==> src/rtl/tcam_pipe.sv <==
// Pipelined ternary CAM: one search per cycle, two-stage compare/encode pipeline
// with valid/ready backpressure, per-entry write/invalidate, flush and occupancy count.
module tcam_pipe #(
    parameter int WIDTH     = 32,
    parameter int DEPTH     = 16,
    parameter int TAG_WIDTH = 4,
    localparam int IDX_W    = $clog2(DEPTH),
    localparam int CNT_W    = $clog2(DEPTH + 1)
) (
    input  logic                 clk,
    input  logic                 rst_n,
    input  logic                 flush,
    input  logic                 wr_en,
    input  logic [IDX_W-1:0]     wr_idx,
    input  logic [WIDTH-1:0]     wr_key,
    input  logic [WIDTH-1:0]     wr_mask,
    input  logic                 wr_vld,
    input  logic                 srch_valid,
    output logic                 srch_ready,
    input  logic [WIDTH-1:0]     srch_key,
    input  logic [TAG_WIDTH-1:0] srch_tag,
    output logic                 rsp_valid,
    input  logic                 rsp_ready,
    output logic                 rsp_hit,
    output logic                 rsp_multi,
    output logic [IDX_W-1:0]     rsp_idx,
    output logic [DEPTH-1:0]     rsp_line,
    output logic [TAG_WIDTH-1:0] rsp_tag,
    output logic [CNT_W-1:0]     num_valid
);

    localparam logic [IDX_W:0] DEPTH_C = (IDX_W + 1)'(DEPTH);

    logic [WIDTH-1:0]     key_r  [DEPTH];
    logic [WIDTH-1:0]     mask_r [DEPTH];
    logic [DEPTH-1:0]     vld_r;
    logic [CNT_W-1:0]     num_valid_r;
    logic [CNT_W-1:0]     num_valid_nxt_s;

    logic                 s1_valid_r;
    logic [DEPTH-1:0]     s1_line_r;
    logic [TAG_WIDTH-1:0] s1_tag_r;

    logic                 rsp_valid_r;
    logic                 rsp_hit_r;
    logic                 rsp_multi_r;
    logic [IDX_W-1:0]     rsp_idx_r;
    logic [DEPTH-1:0]     rsp_line_r;
    logic [TAG_WIDTH-1:0] rsp_tag_r;

    logic                 wr_legal_s;
    logic                 s2_free_s;
    logic                 srch_ready_s;
    logic [DEPTH-1:0]     match_s;
    logic [IDX_W-1:0]     enc_idx_s;
    logic                 enc_multi_s;

    // Write legality and pipeline handshake; S1 may only move when S2 is empty or draining.
    always_comb begin
        wr_legal_s   = wr_en && ({1'b0, wr_idx} < DEPTH_C);
        s2_free_s    = !rsp_valid_r || rsp_ready;
        srch_ready_s = !s1_valid_r || s2_free_s;
    end

    // Ternary compare against the table as it stands before this edge's write/flush.
    always_comb begin
        match_s = '0;
        for (int i = 0; i < DEPTH; i++) begin
            match_s[i] = vld_r[i] && (((key_r[i] ^ srch_key) & mask_r[i]) == '0);
        end
    end

    // Lowest-index priority encode and two-or-more detection on the S1 match line.
    always_comb begin
        enc_idx_s = '0;
        for (int i = DEPTH - 1; i >= 0; i--) begin
            if (s1_line_r[i]) begin
                enc_idx_s = IDX_W'(i);
            end else begin
                enc_idx_s = enc_idx_s;
            end
        end
        // Clearing the lowest set bit leaves something only if a second bit was set.
        enc_multi_s = (s1_line_r & (s1_line_r - DEPTH'(1'b1))) != '0;
    end

    // Occupancy tracks only real valid-bit transitions; flush wins over any write.
    always_comb begin
        num_valid_nxt_s = num_valid_r;
        if (flush) begin
            num_valid_nxt_s = '0;
        end else if (wr_legal_s && wr_vld && !vld_r[wr_idx]) begin
            num_valid_nxt_s = num_valid_r + CNT_W'(1'b1);
        end else if (wr_legal_s && !wr_vld && vld_r[wr_idx]) begin
            num_valid_nxt_s = num_valid_r - CNT_W'(1'b1);
        end else begin
            num_valid_nxt_s = num_valid_r;
        end
    end

    // Valid bits and occupancy counter.
    always_ff @(posedge clk or negedge rst_n) begin
        if (!rst_n) begin
            vld_r       <= '0;
            num_valid_r <= '0;
        end else begin
            num_valid_r <= num_valid_nxt_s;
            if (flush) begin
                vld_r <= '0;
            end else if (wr_legal_s) begin
                vld_r[wr_idx] <= wr_vld;
            end else begin
                vld_r <= vld_r;
            end
        end
    end

    // Key/mask storage; contents are only meaningful behind a set valid bit.
    always_ff @(posedge clk) begin
        if (wr_legal_s) begin
            key_r[wr_idx]  <= wr_key;
            mask_r[wr_idx] <= wr_mask;
        end
    end

    // Stage S1: registered match line and tag of the accepted search.
    always_ff @(posedge clk or negedge rst_n) begin
        if (!rst_n) begin
            s1_valid_r <= 1'b0;
            s1_line_r  <= '0;
            s1_tag_r   <= '0;
        end else if (srch_ready_s) begin
            s1_valid_r <= srch_valid;
            if (srch_valid) begin
                s1_line_r <= match_s;
                s1_tag_r  <= srch_tag;
            end
        end
    end

    // Stage S2: response registers, held stable while the consumer stalls.
    always_ff @(posedge clk or negedge rst_n) begin
        if (!rst_n) begin
            rsp_valid_r <= 1'b0;
            rsp_hit_r   <= 1'b0;
            rsp_multi_r <= 1'b0;
            rsp_idx_r   <= '0;
            rsp_line_r  <= '0;
            rsp_tag_r   <= '0;
        end else if (s2_free_s) begin
            rsp_valid_r <= s1_valid_r;
            if (s1_valid_r) begin
                rsp_hit_r   <= |s1_line_r;
                rsp_multi_r <= enc_multi_s;
                rsp_idx_r   <= enc_idx_s;
                rsp_line_r  <= s1_line_r;
                rsp_tag_r   <= s1_tag_r;
            end
        end
    end

    assign srch_ready = srch_ready_s;
    assign rsp_valid  = rsp_valid_r;
    assign rsp_hit    = rsp_hit_r;
    assign rsp_multi  = rsp_multi_r;
    assign rsp_idx    = rsp_idx_r;
    assign rsp_line   = rsp_line_r;
    assign rsp_tag    = rsp_tag_r;
    assign num_valid  = num_valid_r;

endmodule
==> config.mk <==
export PLATFORM = asap7
export DESIGN_NAME = tcam_pipe
export DESIGN_NICKNAME = d
export VERILOG_FILES = /design/src/rtl/tcam_pipe.sv
export SDC_FILE = /design/constraint.sdc
export NUM_CORES = 1
export LEC_CHECK = 0
export ABC_AREA = 1
export BUFFER_PORTS_ARGS = -buffer_cell BUFx2_ASAP7_75t_R
export CORE_AREA = 1 1 35.3 35.5
export CORNER = WC
export DETAILED_ROUTE_END_ITERATION = 8
export DIE_AREA = 0 0 36.3 36.5
export MAX_ROUTING_LAYER = M5
export PLACE_DENSITY = 0.82
export RECOVER_POWER = 50
export SETUP_SLACK_MARGIN = 30.0
export SYNTH_ARGS = -nofsm -noshare
export SYNTH_HDL_FRONTEND = slang
export SYNTH_SLANG_ARGS = --single-unit
==> constraint.sdc <==
# times in ps, capacitances in fF
create_clock -name clk -period 1360 [get_ports clk]
set_input_delay 204 -clock clk [delete_from_list [all_inputs] [get_ports clk]]
set_output_delay 204 -clock clk [all_outputs]
set_load 2 [all_outputs]
==> flow_summary.ini, run 1 <==
[status]
outcome = complete, but fails checks
violations = slew limit

[sta]
setup_tns_ps = 0
fmax_mhz = 1200
fin_crit_sh_pct = 61.5
worstMarginPinSlew_ps = 670
slew_headroom_pct = -109
hold_viol_final = 0
finalSetupViolations = 0
final.setup_skew_ps = 19.0
grt_setup_unrepaired = no
fin_crit_ps = 836
slew_violations = 910
holdWs_ps = 56.7
setup_slack_ps = 524

[routing]
viasPerCell = 8.30
ant_nets = 0
drtIter0Drc = 1278
drc_errors = 0
wire_per_inst_um = 2.97
drt_pass1_iterations = 4
drt-total-wl_um = 16800
route.vias.total = 47000

[clock_tree]
clk_latency_ps = 163
numCtsBuffers = 57
cts_tree = done
cts-root-buf = BUFx8
cts.path.max_buffers = 3
holdBufCountCts = 0
ctsResizeCount = 0
h-tree-depth = 2
clkSinkCount = 1093
cts_setup_buffers = 0
clk_pin_slew_ps = 25

[die]
coreArea_sq_um = 1170
dieHeight_um = 36.5
die_w_um = 36.3
fp-row-count = 127
die_area_sq_um = 1320
ios = 144
initial_core_util_pct = 59.6

[worst_setup_path]
cpMaxStageDelayCell = BUFx2
r2r-end = s1_line_r[4]
worstPathMaxFanout = 92
path_class = in2reg
endpoint = mask_r[13][13]
critPathLaunch = wr_idx[0]
crit_top_cell = NOR2x1
cp-start-kind = input pin
end_kind = flip-flop
r2r_cells = 8
reg2reg_slack_ps = 716
cp.arrival_ps = 976
r2r_start = rsp_valid
cp.required_ps = 1501
crit_path_max_incr_delay_ps = 297
path_cells = BUFx2 -> INVx1 -> NOR2x1 -> NAND2x1 -> NOR2x1 -> BUFx2 -> NOR2x1 -> AO21x1

[synth]
synthArstFlopShare_pct = 6.31
synth_cells = 5336
ys_types = 40
yosys_register_bits = 1093
yosysSeqAreaShare_pct = 46.4
synth_top_area_share_pct = 42.7
synth_area_leaders = DFFHQNx1 43%, AO21x1 19%, NOR2x1 14%, AOI21x1 4.3%, BUFx2 3.8%
yosys_warnings = 1
synthFlopType = DFFHQNx1
postSynthAreaPerCell_sq_um = 0.131
netlist_area_sq_um = 699
yosys.area.top_type = DFFHQNx1

[final_layout]
area_delta_synth_final_pct = 3.45
diodes = 0
final_nets = 5409
final_core_util_pct = 61.6
drive_gt1_share_pct = 12.7

[global_routing]
grt_pass1_wl_um = 24100
grt_overflow = 0
grt_pass1_vias = 39600
gr-usage-all-layers_pct = 19.3
grt_max_degree = 93

[power_and_ir_drop]
total_leakage_power_nw = 7580
total_power_mw = 2.30
power.density_nw_per_um2 = 3180
ir_drop_v = 0.00144

[hold_path]
hp-class = in2reg

[placed_design]
io_buffers = 143
gp_congestion = 0.671
dpl.hpwl_um = 11500
pre_cts_ws_ps = 547

[job]
max_cap_violations = 0
worst max-delay path: cells and delay by family:
family	cells	cell delay, ps
AOI/OAI and AO/OA	1	48
buffers and inverters	3	388
and+or+nand+nor	4	275
layout by cell type, fill, tap and decap left out, types with 8 or more instances in the layout:
master | synthesis | final
OA21x2 | 252 | 252
OR3x1 | 8 | 8
OAI22x1 | 17 | 17
NAND2x1 | 27 | 28
INVx1 | 335 | 335
AND2x2 | 28 | 28
NOR2x1 | 1140 | 1142
OA22x2 | 12 | 12
OAI21x1 | 19 | 19
BUFx5 | 0 | 11
TIEHIx1 | 1 | 69
OR4x1 | 62 | 62
BUFx4f | 0 | 10
AOI21x1 | 256 | 256
AO22x1 | 13 | 13
NAND3x1 | 38 | 38
AND4x1 | 64 | 64
DFFASRHQNx1 | 69 | 69
AO21x1 | 1506 | 1506
BUFx2 | 364 | 219
BUFx16f | 0 | 52
DFFHQNx1 | 1024 | 1024
XOR2x2 | 42 | 42
Yosys cell counts (19+ instances only):
master	instances
DFFASRHQNx1	69
OA21x2	252
AND4x1	64
BUFx2	364
NOR2x1	1140
INVx1	335
OR4x1	62
AOI21x1	256
DFFHQNx1	1024
BUFx3	19
XOR2x2	42
OAI21x1	19
AO21x1	1506
AND2x2	28
NAND2x1	27
NAND3x1	38
metrics by stage:
stage,cell area [sq um],std cells
CTS,724,5658
finish,724,5659
floorplan,702,5404
global placement,700,5554
global route,724,5659
detailed placement,700,5554
kinds of logic after synthesis:
kind of cell,synth area share [%]
compound gates,28.1
simple gates,18.1
flops,46.4
buf+inv,6.24
xor+xnor,1.01
fa+ha+maj,0.0771
other cells,0.00625
area by class of cell:
cell class                      count  area (sq um)
Fill cell                        5837           450
Sequential cell                  1093           325
Tie cell                           69          3.02
Clock inverter                     10          1.18
Clock buffer                       94          22.7
Inverter                          340          15.0
Timing Repair Buffer              218          16.8
Tap cell                          318          9.27
Multi-Input combinational cell   3517           331
how the worst min path moves through the flow:
stage,slack (ps),endpoint,startpoint,depth (start not counted)
floorplan,80,num_valid[1],num_valid[1],1
global placement,83,rsp_hit,rsp_hit,1
detailed placement,86,rsp_hit,rsp_hit,1
CTS,46,rsp_valid,rsp_ready,2
global route,43,rsp_valid,rsp_ready,2
finish,57,rsp_valid,rsp_ready,2
where the power goes:
part / switching (mW) / internal [mW]
Sequential: 0.160 / 1.02
Combinational: 0.238 / 0.343
Clock: 0.256 / 0.275
Total: 0.655 / 1.64
routing by layer:
metal | wire (um) | track usage, %
M4 | 2630 | 3.61
M3 | 8100 | 30.2
M7 | 0 | -
M5 | 322 | 1.93
M2 | 5740 | 36.4
M6 | 0 | -
flip-flops by register name (all words and copies together), names as in the netlist:
signal and cells:
key_r 512, mask_r 512, rsp_line 16, s1_line_r 16
vld_r 16, num_valid 5, rsp_idx 4, rsp_tag 4
s1_tag_r 4, rsp_hit 1, rsp_multi 1, rsp_valid 1
s1_valid_r 1
No activity file was read; power rests on OpenSTA's default activity.
==> run 2, diff against run 1 <==
Settings changed: ABC_AREA 1 to 0, CORE_AREA 1 1 35.3 35.5 to 1 1 35 35.2, DIE_AREA 0 0 36.3 36.5 to 0 0 36 36.2.
Clock period 1360 ps to 840 ps, I/O delays scaled along.
==> run 2 against run 1 <==
Compared with the run above:
- the run still ends with slew limit unresolved
- clock power grew 74%
- critical path depth shrank 1
- final cell count shrank 11%
- power grew 65%
- critical path type unchanged
- critical endpoint is now key_r[4][16]
==> flow_summary.ini, run 2 <==
[synth]
ys_top_cells_by_count = 1052 x AO21x1, 1052 x NOR2x1, 1024 x DFFHQNx1
netlist_area_sq_um = 689
synth_area_leaders = DFFHQNx1 43%, AO21x1 13%, NOR2x1 13%, XOR2x2 12%, BUFx2 4.2%
yosysSeqAreaShare_pct = 47.1
synth_cells = 4714
synthArstFlopShare_pct = 6.31
postSynthAreaPerCell_sq_um = 0.146
yosys_warnings = 1
synthFlopType = DFFHQNx1
synth_top_area_share_pct = 43.3
yosys.area.top_type = DFFHQNx1
yosys_register_bits = 1093
ys_types = 36

[global_routing]
grt_pass1_vias = 36400
grt_overflow = 0
grt_max_degree = 93
grt_pass1_wl_um = 23200
gr-usage-all-layers_pct = 19.2

[power_and_ir_drop]
total_leakage_power_nw = 7500
power.density_nw_per_um2 = 5310
ir_drop_v = 0.00221

[clock_tree]
h-tree-depth = 2
ctsResizeCount = 0
cts.path.max_buffers = 3
clk_pin_slew_ps = 25
numCtsBuffers = 57
clkSinkCount = 1093
cts-root-buf = BUFx8
clk_latency_ps = 166
cts_tree = done

[die]
fp-row-count = 126
dieHeight_um = 36.2
initial_core_util_pct = 59.6
coreArea_sq_um = 1160
die_area_sq_um = 1300
ios = 144
die_w_um = 36

[sta]
grt_setup_unrepaired = no
fmax_mhz = 1570
finalSetupViolations = 0
setup_tns_ps = 0
fin_crit_sh_pct = 75.9
fin_crit_ps = 638
hold_viol_final = 0
slew_headroom_pct = -101
final.setup_skew_ps = 23.8
worstMarginPinSlew_ps = 643
setup_slack_ps = 202
slew_violations = 930

[worst_setup_path]
end_kind = flip-flop
cp.required_ps = 980
worstPathMaxFanout = 92
path_class = in2reg
cp-start-kind = input pin
cp.arrival_ps = 777

[final_layout]
largest_registers = key_r x512, mask_r x512
diodes = 0
layout_common_cells = 1052 x NOR2x1, 1052 x AO21x1, 1024 x DFFHQNx1, 513 x XOR2x2, 209 x BUFx2
area_delta_synth_final_pct = 3.77
drive_gt1_share_pct = 23.7
final_nets = 4775

[placed_design]
pre_cts_ws_ps = 141
io_buffers = 143
dpl.hpwl_um = 10700
gp_congestion = 0.702

[status]
outcome = complete, but fails checks
violations = slew limit

[routing]
drt-total-wl_um = 16500
drc_errors = 0
viasPerCell = 8.46
wire_per_inst_um = 3.28
ant_nets = 0
drt_pass1_iterations = 4
drtIter0Drc = 1368
route.vias.total = 42500

[hold_path]
hp-class = in2reg

[job]
max_cap_violations = 0
==> run 2: changes by cell type after synthesis, sizes merged, moves of 142 or more <==
cell	before	now
AOI21	256	1
XOR2	43	513
OA21	252	21
OA22	12	154
AO21	1506	1053
INV	340	70
==> run 2: path summary, 6_finish.rpt <==
path / start / to / slack (ps) / cells past startpoint
max: wr_idx[1] / key_r[4][16] / 202 / 7
min: srch_tag[3] / s1_tag_r[3] / 23 / 3
max reg2reg: vld_r[15] / num_valid[3] / 230 / 10
min reg2reg: rsp_hit / rsp_hit / 85 / 1
max in group asynchronous: rst_n / vld_r[5] / 546 / 3
min in group asynchronous: rst_n / rsp_line[8] / 53 / 2
==> run 2: repair_timing <==
item	4_1_cts	5_1_grt
hold buffers	8	0
setup buffers	0	0
endpoints found under the hold margin	31	0
==> run 2: worst max-delay path, stage by stage <==
cell and delay [ps]:
BUFx2 66, NOR2x1 32, AND2x2 42, AND2x2 53, BUFx2 286, NOR2x1 83, AO21x1 49
==> run 2: cells by family after synthesis <==
family	Yosys count	share of synthesized area (%)
AO/OA/AOI/OAI	1388	20.0
XOR/XNOR	514	12.0
adder cells (fa/ha/maj)	4	0.0974
buffers and inverters	469	4.76
flip-flops	1093	47.1
other	1	0.00635
AND/OR/NAND/NOR	1245	16.0
==> run 2: routing by layer <==
layer | GRT usage [%] | routed length [um]
M4 | 4.57 | 2640
M3 | 29.6 | 7790
M5 | 3.46 | 554
M7 | - | 0
M6 | - | 0
M2 | 34.5 | 5500
==> run 2: cell type report <==
type / instances / area, sq um
clock buffer: 91 / 24.9
clock inverter: 16 / 1.90
fill: 5405 / 441
inverter: 70 / 3.06
multi-input combinational: 3151 / 331
sequential: 1093 / 325
tap: 316 / 9.21
tie: 69 / 3.02
timing repair buffer: 220 / 16.7
==> run 2: report_power, final <==
part	internal (mW)	switching (mW)
combinational	0.621	0.354
sequential	1.66	0.225
clock	0.501	0.424
total	2.79	1.00
==> run 2: through the flow <==
stage                     hold slack, ps  cell area (sq um)  utilization, %  std cells  power [mW]
after floorplan                     81.1                692               -       4782        2.76
after global placement              84.4                689            59.6       4911        2.87
after detailed placement            86.1                689            59.6       4911        2.89
after CTS                           15.6                716            62.0       5026        3.78
after global routing                12.5                715            61.9       5026        3.88
final                               23.5                715            61.9       5026        3.80
==> run 3, diff against run 2 <==
Clock period 840 ps to 665 ps, I/O delays scaled along.
==> run 3 against run 2 <==
Compared with the run above:
- the run still ends with slew limit unresolved
- critical path depth rose by 3
- sequential power rose by 26%
- global-route usage rose by 0.16 points
- clock power rose by 21%
- worst hold slack got worse by 15 ps
- core utilization rose by 0.28 points
- register-to-register slack got worse by 150 ps
- power rose by 25%
- first-iteration DRC count fell by 8.8%
==> flow_summary.ini, run 3 (same netlist as run 2, synthesis figures left out) <==
[die]
initial_core_util_pct = 59.6
die_area_sq_um = 1300
die_w_um = 36
coreArea_sq_um = 1160
ios = 144
fp-row-count = 126
dieHeight_um = 36.2

[status]
outcome = complete, but fails checks
violations = slew limit

[clock_tree]
cts-root-buf = BUFx8
ctsResizeCount = 0
numCtsBuffers = 56
clk_pin_slew_ps = 27
cts_tree = done
h-tree-depth = 2
cts.path.max_buffers = 3
clk_latency_ps = 158
clkSinkCount = 1093

[sta]
hold_viol_final = 0
slew_headroom_pct = -74.8
worstMarginPinSlew_ps = 559
fin_crit_sh_pct = 88.1
fmax_mhz = 1710
grt_setup_unrepaired = no
slew_violations = 412
fin_crit_ps = 586
setup_tns_ps = 0
finalSetupViolations = 0
final.setup_skew_ps = 19.5

[global_routing]
gr-usage-all-layers_pct = 19.4
grt_pass1_wl_um = 23400
grt_pass1_vias = 36400
grt_overflow = 0
grt_max_degree = 65

[worst_setup_path]
cp_top_family = simple AND/OR/NAND/NOR gates
worst-path-buf-inv = 1
crit_path_max_incr_delay_ps = 111
path_cells = NAND2x1 -> OA211x2 -> OR4x1 -> AO31x2 -> FAx1 -> INVx1 -> FAx1 -> XOR2x2 -> OAI21x1 -> AND3x1
end_kind = flip-flop
crit_top_cell = FAx1
cp-start-kind = flip-flop
path_class = reg2reg
worstPathMaxFanout = 3
cp.required_ps = 787
cpMaxStageDelayCell = DFFASRHQNx1
cp.arrival_ps = 708

[routing]
drtIter0Drc = 1248
drc_errors = 0
ant_nets = 0
wire_per_inst_um = 3.29
route.vias.total = 42700
drt-total-wl_um = 16700
drt_pass1_iterations = 4
viasPerCell = 8.41

[placed_design]
io_buffers = 143
gp_congestion = 0.700
place_inst = 4963
dpl.hpwl_um = 11100

[job]
max_cap_violations = 0

[power_and_ir_drop]
total_leakage_power_nw = 7580
ir_drop_v = 0.00327
power.density_nw_per_um2 = 6620

[final_layout]
area_delta_synth_final_pct = 4.23
final_nets = 4833
drive_gt1_share_pct = 24.6
largest_registers = key_r x512, mask_r x512
diodes = 0
layoutNonFillerInstCount = 5080
layout_common_cells = 1052 x NOR2x1, 1052 x AO21x1, 1024 x DFFHQNx1, 513 x XOR2x2, 259 x BUFx2

[hold_path]
hp-class = in2reg
-- run 3: changes by cell type in the layout (fill, tap and decap cells not counted), moves of 2 or more --
| cell | before | now |
|---|---|---|
| BUFx16f | 54 | 52 |
| BUFx2 | 209 | 259 |
| BUFx24 | 8 | 6 |
| BUFx3 | 10 | 7 |
| BUFx4f | 5 | 8 |
| BUFx5 | 7 | 10 |
| BUFx6f | 3 | 11 |
| INVx3 | 11 | 7 |
-- run 3: layout make-up --
type / instances / area (sq um)
fill: 5441 / 438
multi-input combinational: 3151 / 331
sequential: 1093 / 325
clock buffer: 89 / 23.7
timing repair buffer: 279 / 21.7
tap: 316 / 9.21
inverter: 70 / 3.06
tie: 69 / 3.02
clock inverter: 13 / 1.25
-- run 3: where the power goes --
part | leakage (nW) | internal (mW) | total [mW] | switching, mW
Combinational | 3740 | 0.786 | 1.24 | 0.452
Clock | 526 | 0.596 | 1.12 | 0.526
Sequential | 3320 | 2.10 | 2.39 | 0.286
Total | 7580 | 3.48 | 4.76 | 1.26
-- run 3: worst reg2reg max path, stage by stage, from the launching register on --
cell and delay [ps]:
DFFASRHQNx1 111, NAND2x1 22, OA211x2 56, OR4x1 77
AO31x2 45, FAx1 50, INVx1 38, FAx1 43
XOR2x2 53, OAI21x1 18, AND3x1 39
-- run 3: worst paths after layout --
check	slack [ps]	cells after the start	startpoint	end
min in group asynchronous	49	3	rst_n	rsp_line[6]
min	8	4	rsp_ready	rsp_valid
min reg2reg	84	1	rsp_hit	rsp_hit
max reg2reg	79	10	vld_r[6]	num_valid[3]
max	79	10	vld_r[6]	num_valid[3]
max in group asynchronous	383	4	rst_n	vld_r[3]
-- run 3: layer usage --
metal | global-route usage [%] | vias to the layer above | wire [um]
M1 | - | 15600 | -
M2 | 34.9 | 23800 | 5580
M3 | 30.0 | 3097 | 7900
M4 | 4.67 | 312 | 2680
M5 | 3.03 | 0 | 540
M6 | - | 0 | 0
M7 | - | - | 0
-- run 3: timing repair --
item                      4_1_cts  5_1_grt
hold endpoints to repair       49        0
setup buffers                   0        0
hold buffers                   15        0
-- run 3: stage by stage --
stage | instance area [sq um] | hold slack, ps | util [%] | setup slack, ps | power [mW]
floorplan | 692 | 71.5 | - | 81.6 | 3.48
global placement | 694 | 84.6 | 60.0 | 25.5 | 3.64
detailed placement | 694 | 84.7 | 60.0 | 26.7 | 3.66
CTS | 720 | 0.429 | 62.3 | 84.5 | 4.74
global route | 718 | 0.582 | 62.1 | 72.0 | 4.86
finish | 718 | 8.34 | 62.1 | 78.9 | 4.76
